[config.mk]
export PLATFORM = ihp-sg13g2
export DESIGN_NAME = uart_tx_arbiter
export DESIGN_NICKNAME = d
export VERILOG_FILES = /design/src/rtl/uart_tx_arbiter.sv
export SDC_FILE = /design/constraint.sdc
export NUM_CORES = 1
export LEC_CHECK = 0
export ABC_AREA = 1
export BUFFER_PORTS_ARGS = -buffer_cell sg13g2_buf_2
export CORE_MARGIN = 20
export CORE_UTILIZATION = 23
export CTS_BUF_LIST = sg13g2_buf_2
export CTS_CLUSTER_DIAMETER = 100
export DETAILED_ROUTE_END_ITERATION = 8
export PLACE_DENSITY = 0.48
export SLEW_MARGIN = 20
export SYNTH_ARGS = -nofsm -noshare
export SYNTH_HDL_FRONTEND = slang
export SYNTH_SLANG_ARGS = --single-unit
export TNS_END_PERCENT = 20
[constraint.sdc]
create_clock -name ACLK -period 3.8 [get_ports ACLK]
set_clock_uncertainty 0.05 [all_clocks]
set_input_delay 0.19 -clock ACLK [delete_from_list [all_inputs] [get_ports ACLK]]
set_output_delay 0.19 -clock ACLK [all_outputs]
set_load 0.005 [all_outputs]
[src/rtl/uart_tx_arbiter.sv]
// uart_tx_arbiter
// Shares the single UART TX byte stream among NUM_REQ byte-stream requesters.
// A grant is held for a whole packet (until a byte flagged req_last) or until
// MAX_BURST bytes have gone through, whichever comes first. Arbitration is
// round-robin, starting one past the most recently released requester.
// The outgoing byte sits in a one-deep register that can be refilled in the
// same cycle it is drained, so a granted requester can stream 1 byte/cycle.

module uart_tx_arbiter #(
   parameter int NUM_REQ   = 4,
   parameter int DATA_W    = 8,
   parameter int MAX_BURST = 16
) (
   input  logic                         ACLK,
   input  logic                         ARESETN,
   input  logic                         enable,
   input  logic [NUM_REQ*DATA_W-1:0]    req_data,
   input  logic [NUM_REQ-1:0]           req_valid,
   input  logic [NUM_REQ-1:0]           req_last,
   output logic [NUM_REQ-1:0]           req_ready,
   output logic [DATA_W-1:0]            tx_data,
   output logic                         tx_valid,
   input  logic                         tx_ready,
   output logic [$clog2(NUM_REQ)-1:0]   grant_id,
   output logic                         busy
);

   localparam int ID_W = $clog2(NUM_REQ);

   // Parameter sanity: out-of-range values would silently break the counters.
   if (NUM_REQ < 2 || NUM_REQ > 8) begin : g_bad_num_req
      $error("uart_tx_arbiter: NUM_REQ must be in 2..8");
   end
   if (MAX_BURST < 1 || MAX_BURST > 255) begin : g_bad_max_burst
      $error("uart_tx_arbiter: MAX_BURST must be in 1..255");
   end
   if (DATA_W < 1) begin : g_bad_data_w
      $error("uart_tx_arbiter: DATA_W must be at least 1");
   end

   typedef enum logic {
      ST_IDLE  = 1'b0,
      ST_GRANT = 1'b1
   } state_t;

   state_t              state_q,     state_d;
   logic [ID_W-1:0]     grant_q,     grant_d;
   logic [ID_W-1:0]     rr_ptr_q,    rr_ptr_d;
   logic [7:0]          burst_cnt_q, burst_cnt_d;
   logic [DATA_W-1:0]   tx_data_q,   tx_data_d;
   logic                tx_valid_q,  tx_valid_d;

   // Arbitration result and granted-lane view of the request bus.
   logic                pick_found;
   logic [ID_W-1:0]     pick_id;
   logic                sel_valid;
   logic                sel_last;
   logic [DATA_W-1:0]   sel_data;
   logic                slot_free;
   logic                xfer;

   // Next requester index, wrapping explicitly so that non-power-of-2
   // NUM_REQ never lands on an unused code.
   function automatic logic [ID_W-1:0] wrap_inc(input logic [ID_W-1:0] idx);
      if (idx == ID_W'(NUM_REQ - 1)) begin
         return '0;
      end
      return idx + 1'b1;
   endfunction

   // True when the byte being transferred now is the last one this grant may
   // carry. Done in 9 bits so MAX_BURST=255 cannot alias through overflow.
   function automatic logic burst_done(input logic [7:0] cnt);
      return ({1'b0, cnt} + 9'd1) == 9'(MAX_BURST);
   endfunction

   // Round-robin pick: first valid requester scanning upward from rr_ptr.
   always_comb begin
      logic [ID_W-1:0] cand;
      cand       = rr_ptr_q;
      pick_found = 1'b0;
      pick_id    = rr_ptr_q;
      for (int k = 0; k < NUM_REQ; k++) begin
         if (!pick_found && req_valid[cand]) begin
            pick_found = 1'b1;
            pick_id    = cand;
         end
         cand = wrap_inc(cand);
      end
   end

   // Mux out the granted requester's valid, last flag and data byte.
   always_comb begin
      sel_valid = 1'b0;
      sel_last  = 1'b0;
      sel_data  = '0;
      for (int i = 0; i < NUM_REQ; i++) begin
         if (grant_q == ID_W'(i)) begin
            sel_valid = req_valid[i];
            sel_last  = req_last[i];
            sel_data  = req_data[i*DATA_W +: DATA_W];
         end
      end
   end

   // Handshake towards the requesters: only the granted lane may be ready,
   // and only when the output register is empty or draining this cycle.
   always_comb begin
      slot_free = !tx_valid_q || tx_ready;
      req_ready = '0;
      for (int i = 0; i < NUM_REQ; i++) begin
         if (state_q == ST_GRANT && grant_q == ID_W'(i)) begin
            req_ready[i] = slot_free;
         end
      end
      xfer = (state_q == ST_GRANT) && sel_valid && slot_free;
   end

   // Next-state logic for the FSM, burst counter and output byte register.
   always_comb begin
      state_d     = state_q;
      grant_d     = grant_q;
      rr_ptr_d    = rr_ptr_q;
      burst_cnt_d = burst_cnt_q;
      tx_data_d   = tx_data_q;
      tx_valid_d  = tx_valid_q;

      // A new byte overwrites the register even while the old one is being
      // taken, which is what removes the bubble between back-to-back bytes.
      if (xfer) begin
         tx_data_d  = sel_data;
         tx_valid_d = 1'b1;
      end else if (tx_ready) begin
         tx_valid_d = 1'b0;
      end

      case (state_q)
         ST_IDLE: begin
            // A byte may still be draining here; granting anyway is safe
            // because the new lane's req_ready waits on tx_ready.
            if (enable && pick_found) begin
               grant_d     = pick_id;
               burst_cnt_d = '0;
               state_d     = ST_GRANT;
            end
         end
         ST_GRANT: begin
            // The grant is held while the owner stalls; only a transfer can
            // end it. enable is deliberately ignored so packets complete.
            if (xfer) begin
               burst_cnt_d = burst_cnt_q + 8'd1;
               if (sel_last || burst_done(burst_cnt_q)) begin
                  state_d  = ST_IDLE;
                  rr_ptr_d = wrap_inc(grant_q);
               end
            end
         end
         default: begin
            state_d = ST_IDLE;
         end
      endcase
   end

   // State register; reset drops any in-flight byte and the grant at once.
   always_ff @(posedge ACLK or negedge ARESETN) begin
      if (!ARESETN) begin
         state_q     <= ST_IDLE;
         grant_q     <= '0;
         rr_ptr_q    <= '0;
         burst_cnt_q <= '0;
         tx_data_q   <= '0;
         tx_valid_q  <= 1'b0;
      end else begin
         state_q     <= state_d;
         grant_q     <= grant_d;
         rr_ptr_q    <= rr_ptr_d;
         burst_cnt_q <= burst_cnt_d;
         tx_data_q   <= tx_data_d;
         tx_valid_q  <= tx_valid_d;
      end
   end

   assign tx_data  = tx_data_q;
   assign tx_valid = tx_valid_q;
   assign grant_id = grant_q;
   assign busy     = (state_q == ST_GRANT);

endmodule

* After elaboration in Yosys (flattened, before gate mapping) *
Cells that the tools add are included.
Widths: inputs -> output; s select.

cells by class
  multipliers = 0
  add/sub/neg operators = 6
  multiplexer cells = 55
  order comparisons = 4
  reductions and logical operators = 21
  divide/modulo/power cells = 0
  shift operators = 0
  equal/unequal tests = 9
  bitwise logic cells = 1

operators with widths
  cell                 count
  $mux 8               6
  $mux 1               32
  $mux 2               11
  $pmux 8 s2           1
  $lt 2x3->1 const B   4
  $eq 2x2->1 const B   5
  $logic_and 1x1->1    10
  $add 8x1->9 const B  1
  $eq 9x5->1 const B   1
  $add 2x1->2 const B  4
  $add 8x1->8 const B  1
  $bmux 1 s2           4
  $logic_not 1->1      4
  $reduce_and 2->1     2
  $reduce_and 3->1     1
  $eq 2x1->1 const B   1
  $logic_not 2->1      1
  $logic_or 1x1->1     2
  $ne 2x1->1 const B   1
  $ne 2x2->1 const B   1
  $pmux 1 s2           1
  $reduce_bool 2->1    1
  $not 1->1            1

word-level totals
  bits in writable memories = 0
  ROM bits = 0
  register bits = 22
  input bits = 44
  bits in latches = 0
  logic and storage cells = 102
  output and inout bits = 16
  memories = 0

* Longest topological paths before layout *
Gate-level depths: netlist (run 1).

  word-level depth = 16
  depth in mapped cells = 13
  mapped depth without buffers = 13

* Least setup slack after synthesis (run 1) *
OpenSTA, ideal clock, no wires.

  kind = flip-flop to flip-flop
  start = register rr_ptr_q[0]
  end = register burst_cnt_q[4]
  arrival time = 1.039 ns
  library setup time = 0.128 ns
  path slack = 2.583 ns
  data required time = 3.622 ns
  cell stages (with the launch flop) = 13
  buffers on the path = 2
  clock period less this slack = 1.217 ns
  cell sequence = dfrbpq_1 -> buf_16 -> xnor2_1 -> nand2_2 -> nand2_2 -> nor2_2 -> nand2_2 -> nor2_2 -> nor2b_2 -> nor2_2 -> buf_8 -> nand2_2 -> o21ai_1

on the way
  cells in the longest elaborated chain, start to end = 16
  elaborated cells on any way between the ends = 33
  those cells by class = 3 x add/sub; 4 x eq/ne; 18 x mux; 8 x reduce/logical

RTL lines
  what                                                                  RTL line  text
  start, declared                                                       48        logic [ID_W-1:0] rr_ptr_q, rr_ptr_d;
  start signal, assigned                                                176       rr_ptr_q <= rr_ptr_d;
  parallel branches: the longest is 12 deep, another holds $add 2x1->2  --
  $mux 1 (*)                                                            84        if (!pick_found && req_valid[cand]) begin
  $logic_and 1x1->1 (*)                                                 141       if (enable && pick_found) begin
  $ne 2x2->1 (no line) (*)                                              --
  $reduce_and 2->1 (no line) (*)                                        --
  end signal, assigned                                                  177       burst_cnt_q <= burst_cnt_d;
  end, declared                                                         49        logic [7:0] burst_cnt_q, burst_cnt_d;

Mark *: on every way between the ends. The select of a mux whose other input is x is not followed.
A chain may end at the register's enable or synchronous reset.

* Worst setup path in the final report (run 1) *
  start = register rr_ptr_q[0]
  end = register burst_cnt_q[0]

The elaborated chain is that of the path after synthesis.

==> results.yml, run 1 <==
power:
  total_power_uw: 1100
  p_leak_uw: 0.5189
  ir_worst_vdd_mv: 3.866
  power.density_nw_per_um2: 338.6
critical_path:
  crit_slowest_cell: "dfrbpq_1"
  reg2reg_from: "rr_ptr_q[0]$_DFFE_PN0P_"
  cp-endpoint: "burst_cnt_q[0]$_DFFE_PN0P_"
  path_class: "flip-flop to flip-flop"
  critPathTopFamily: "simple AND/OR/NAND/NOR gates"
  critPathBufInv: 4
  startpoint: "rr_ptr_q[0]$_DFFE_PN0P_"
  cpPeakStageDelay_ns: 0.23
  crit_fanout: 8
  r2r_end: "burst_cnt_q[0]$_DFFE_PN0P_"
  crit_chain: "buf_1 -> inv_1 -> nand2_1 -> nand2_1 -> nand2_1 -> nand2_2 -> nor2_2 -> nand2_2 -> nor2_2 -> nor2b_2 -> nor2_2 -> buf_1 -> inv_1 -> a21oi_1"
  path_depth: 14
  cp.arrival_ns: 1.68
  ff2ff_path_depth: 14
  rrSetupSlack_ns: 2.15
  start_kind: "flip-flop"
  cp-end-kind: "flip-flop"
  required_ns: 3.83
layout:
  design_area_um2: 3248
  synthToLayoutAreaGrowth_pct: 19.57
  layout.nets: 313
  drive_above_1_share_pct: 28.62
  n_antenna_cell: 0
  stdcell_count: 269
  final_common_cell: "buf_2"
  final_core_util_pct: 28.29
  layout_common_cells: "64 x buf_2, 44 x nand2_1, 22 x dfrbpq_1, 20 x a22oi_1, 15 x inv_1"
routing:
  wl_metal4_um: 39
  dr.pass1.iters: 4
  viasPerCell: 5.610
  wl_metal2_mm: 3.642
  wirelength_mm: 6.804
  ant_nets: 0
  routed-wl-metal3_mm: 3.122
  post_drt_wl_per_cell_um: 25.29
  drcViolationCount: 0
  route.vias.total: 1509
  drt-initial-drc-count: 37
timing:
  rsz0062_at_grt: "no"
  setup_viol: 0
  drv_fanout: 0
  fmax_mhz: 606.0
  drv_slew: 0
  fin_tns_setup_ns: 0
  hold_violations: 0
  min_period_ns: 1.650
  finalCritPeriodShare_pct: 43.43
  slew-limit-headroom_pct: 88.61
  worst_pin_slew_ns: 0.2856
cts:
  cts_setup_buffers: 0
  cts_buffers: 5
  hold_buffers: 0
  path_clk_slew_ns: 0.07
  cts.htree.levels: 2
  cts_tree: "done"
  root_buffer: "buf_2"
  insertion_delay_ns: 0.20
  cts.sinks: 22
  clock_path_buffers: 2
  post_cts_resize_count: 0
global_routing:
  grt_pass1_wl_mm: 10.31
  grt_pass1_vias: 1619
  grt_max_degree: 9
  gr-total-overflow: 0
  grt_util_all_layers_pct: 4.201
  antenna_found_initial: 0
flow_run:
  maxCapViolCount: 0
floorplan:
  core_um2: 11480
  start_util_pct: 23.66
  ios: 60
  die_width_um: 148.7
  die_area_um2: 22100
  row_count: 28
  taps: 0
  fp.dieH_um: 148.7
worst_hold_path:
  hold_class: "input pin to flip-flop"
synthesis:
  synth_cells: 198
  syn_area_um2: 2716
  ys_types: 24
  syn_avg_cell_area_um2: 13.72
  yosysSeqAreaShare_pct: 39.69
  ys_ff_latch: 22
  synth_warnings: 1
  syn-num-nets: 242
placed_design:
  io_buffers: 59
  placed_cell_area_um2: 3192
  place_inst: 262
  dp.final_hpwl_mm: 5.625
  routabilityCongestion: 0.4686
status:
  status: "completed"
[flip-flops by register name, summed over array words and instances, names as in the netlist]
register / cells
tx_data: 8
busy: 1
tx_valid: 1
rr_ptr_q: 2
burst_cnt_q: 8
grant_id: 2
[through the flow]
| step | hold WS (ns) | setup WS [ns] |
|---|---|---|
| global placement | 0.2415 | 2.207 |
| detailed placement | 0.2427 | 2.162 |
| floorplan | 0.2214 | 2.583 |
| global route | 0.07334 | 1.961 |
| CTS | 0.07784 | 2.132 |
| finish | 0.08119 | 2.150 |
[synth_stat cells]
| cell | instances | area share, % |
|---|---|---|
| nand2_1 | 44 | 12 |
| dfrbpq_1 | 22 | 40 |
| a22oi_1 | 20 | 8.0 |
| inv_1 | 13 | 2.6 |
| nand3_1 | 13 | 4.3 |
| o21ai_1 | 13 | 4.3 |
| a21oi_1 | 12 | 4.0 |
| nor2_1 | 11 | 2.9 |
| a21o_1 | 9 | 4.2 |
| nand2_2 | 7 | 2.8 |
| nand2b_1 | 7 | 2.3 |
| nor2b_1 | 7 | 2.3 |
| buf_1 | 3 | 0.80 |
| nor2_2 | 3 | 1.2 |
| buf_16 | 2 | 3.3 |
| buf_2 | 2 | 0.67 |
| inv_2 | 2 | 0.53 |
| nand3b_1 | 2 | 0.94 |
| buf_8 | 1 | 0.87 |
| nor2b_2 | 1 | 0.47 |
| nor4_1 | 1 | 0.40 |
| or2_1 | 1 | 0.33 |
| xnor2_1 | 1 | 0.53 |
| xor2_1 | 1 | 0.53 |
[cell families after synthesis]
group           count (synthesis)  synth area share (%)
buf+inv                        23                 8.820
xor+xnor                        2                 1.069
flops                          22                 39.69
compound gates                 54                 20.55
simple gates                   97                 29.87
[layout make-up]
cell class | count | area [um2]
multi-input cells | 153 | 1399
repair buffers | 72 | 629.6
clock buffers | 5 | 45.36
inverters | 15 | 85.28
fillers | 839 | 8234
flip-flops and latches | 22 | 1078
clock inverters | 2 | 10.89
[report_power, final]
group / switching [uW] / internal, uW
sequential: 56.1 / 454
combinational: 293 / 216
clock: 51.9 / 28.0
total: 401 / 698
[worst min-delay path by stage]
stage / endpoint / from / cells after the start / slack [ns]
after floorplan: tx_valid$_DFFE_PN0P_ / tx_ready / 1 / 0.22
after global placement: burst_cnt_q[2]$_DFFE_PN0P_ / burst_cnt_q[2]$_DFFE_PN0P_ / 2 / 0.24
after detailed placement: burst_cnt_q[2]$_DFFE_PN0P_ / burst_cnt_q[2]$_DFFE_PN0P_ / 2 / 0.24
after CTS: tx_valid$_DFFE_PN0P_ / tx_ready / 2 / 0.08
after global routing: tx_valid$_DFFE_PN0P_ / tx_ready / 2 / 0.07
final: tx_valid$_DFFE_PN0P_ / tx_ready / 2 / 0.08
[routing by layer]
metal   track usage [%]  up-vias  share of wire [%]
Metal1                -      826                  -
Metal2            9.885      672                 54
Metal3            7.219       11                 46
Metal4                0        0               0.57
Metal5                0        -                  0
No activity file was read; power rests on OpenSTA's default activity.
==> run 2: changes to the inputs <==
ABC_AREA = 0   (was 1)
PLACE_DENSITY = 0.49   (was 0.48)
clock period = 1.7 ns   (was 3.8 ns; I/O delays follow)
==> results.yml, run 2 <==
timing:
  fmax_mhz: 715.2
  setup_viol: 0
  drv_fanout: 0
  postLayoutSetupSlackWorst_ns: 0.3019
  drv_slew: 0
  min_period_ns: 1.398
  finalCritPeriodShare_pct: 82.24
  worst_pin_slew_ns: 0.2992
  rsz0062_at_grt: "no"
  hold_violations: 0
  slew-limit-headroom_pct: 88.07
  fin_tns_setup_ns: 0
routing:
  dr.pass1.iters: 4
  ant_nets: 0
  drt-initial-drc-count: 30
  post_drt_wl_per_cell_um: 29.39
  viasPerCell: 5.914
  drcViolationCount: 0
  route.vias.total: 1165
  wirelength_mm: 5.789
critical_path:
  rrSetupSlack_ns: 0.36
  reg2reg_from: "grant_id[0]$_DFFE_PN0P_"
  ff2ff_path_depth: 5
  path_class: "flip-flop to primary output"
  r2r_end: "burst_cnt_q[2]$_DFFE_PN0P_"
  start_kind: "flip-flop"
  cp-end-kind: "primary output"
  required_ns: 1.56
  crit_fanout: 8
  startpoint: "grant_id[0]$_DFFE_PN0P_"
  cp-endpoint: "req_ready[0]"
  cp.arrival_ns: 1.26
placed_design:
  io_buffers: 59
  routabilityCongestion: 0.5007
  place_inst: 190
  placed_cell_area_um2: 3021
  dp_slack_ns: 0.3746
  dp.final_hpwl_mm: 4.864
layout:
  final_common_cell: "buf_2"
  design_area_um2: 3077
  drive_above_1_share_pct: 32.49
  stdcell_count: 197
  n_antenna_cell: 0
  synthToLayoutAreaGrowth_pct: 24.52
  layout_common_cells: "64 x buf_2, 22 x dfrbpq_1, 14 x buf_1, 11 x mux2_1"
  layout.nets: 241
global_routing:
  grt_max_degree: 9
  grt_util_all_layers_pct: 4.031
  antenna_found_initial: 0
  grt_pass1_wl_mm: 8.949
  gr-total-overflow: 0
  grt_pass1_vias: 1356
power:
  p_sw_uw: 579.2
  combPwrFrac_pct: 43.3
  switching_share_pct: 26.95
  ir_worst_vdd_mv: 4.749
  seqPwrFrac_pct: 48.7
  power.density_nw_per_um2: 698.4
  clkPwrFrac_pct: 8.0
  p_leak_uw: 0.4557
  intPower_uw: 1569
  total_power_uw: 2149
floorplan:
  taps: 0
  row_count: 26
  ios: 60
  die_area_um2: 20640
  core_um2: 10140
  die_width_um: 143.7
  fp.dieH_um: 143.7
  start_util_pct: 24.36
synthesis:
  synth_warnings: 1
  ys_types: 29
  synthTopCellsByArea: "dfrbpq_1 44%, mux4_1 15%, mux2_1 8.1%"
  synth.largest_area_cell: "dfrbpq_1"
  synth_top_area_share_pct: 43.61
  ys_ff_latch: 22
  syn-num-nets: 169
  syn_avg_cell_area_um2: 19.77
  synth_ff_type: "dfrbpq_1"
  synthTopCellsByCount: "22 x dfrbpq_1, 11 x mux2_1, 10 x mux4_1, 9 x a21oi_1, 9 x o21ai_1"
  yosysMostFrequentCell: "dfrbpq_1"
  synth_cells: 125
  syn_area_um2: 2471
  yosysSeqAreaShare_pct: 43.61
status:
  status: "completed"
cts:
  cts.sinks: 22
  hold_buffers: 0
  path_clk_slew_ns: 0.07
  clock_path_buffers: 2
  cts_setup_buffers: 0
  root_buffer: "buf_2"
  cts.htree.levels: 2
  cts_buffers: 5
  cts_tree: "done"
  insertion_delay_ns: 0.19
  post_cts_resize_count: 0
worst_hold_path:
  hold_class: "input pin to async pin"
flow_run:
  maxCapViolCount: 0
==> run 2: changes by cell type after synthesis, moves of 7 or more <==
cell,change
a22oi_1,-19
mux2_1,+11
mux4_1,+10
nand2_1,-40
nand2_2,-7
==> run 2: how the worst min path moves through the flow <==
stage | endpoint | cells after the start | slack [ns]
floorplan | burst_cnt_q[0]$_DFFE_PN0P_ | 0 | 0.13
global placement | tx_data[6]$_DFFE_PN0P_ | 1 | 0.26
detailed placement | tx_data[6]$_DFFE_PN0P_ | 1 | 0.26
CTS | tx_data[6]$_DFFE_PN0P_ | 1 | 0.05
global route | tx_data[6]$_DFFE_PN0P_ | 1 | 0.04
finish | tx_data[6]$_DFFE_PN0P_ | 1 | 0.05
==> run 2: metrics by stage <==
step | util (%) | hold WS (ns)
after floorplan | - | 0.1320
after global placement | 29.79 | 0.2601
after detailed placement | 29.79 | 0.2613
after CTS | 30.34 | 0.04922
after global routing | 30.34 | 0.03889
final | 30.34 | 0.05417
==> run 2: worst max-delay path, cell delays in order, from the launching register on <==
cell,delay (ns)
dfrbpq_1,0.22
buf_1,0.27
buf_1,0.28
inv_1,0.11
and4_1,0.10
buf_2,0.08
==> run 2: metal layers <==
layer   wire length [um]  vias to the layer above  track usage (%)
Metal5                 0                        -                0
Metal4                60                        0                0
Metal3              2562                        8            6.373
Metal2              3166                      519            10.19
Metal1                 -                      638                -
==> run 2: final cells by class <==
type,count,area [um2]
clock buffer,5,45.36
clock inverter,2,10.89
fill,682,7065
inverter,8,43.55
multi-input combinational,87,1263
sequential,22,1078
timing repair buffer,73,636.9
==> run 2: cell families after synthesis <==
logic type,after synthesis,synth area share (%)
simple gates,40,16.67
compound gates,24,9.764
flops,22,43.61
mux,21,23.50
buf+inv,16,5.286
xor+xnor,2,1.175
==> run 2: power by group through the flow <==
stage | Sequential [uW] | Clock, uW | Combinational [uW]
after floorplan | 1060 | 0 | 645
after global placement | 1070 | 0 | 944
after detailed placement | 1060 | 0 | 946
after CTS | 1050 | 180 | 947
after global routing | 1070 | 196 | 1030
final | 1050 | 171 | 932
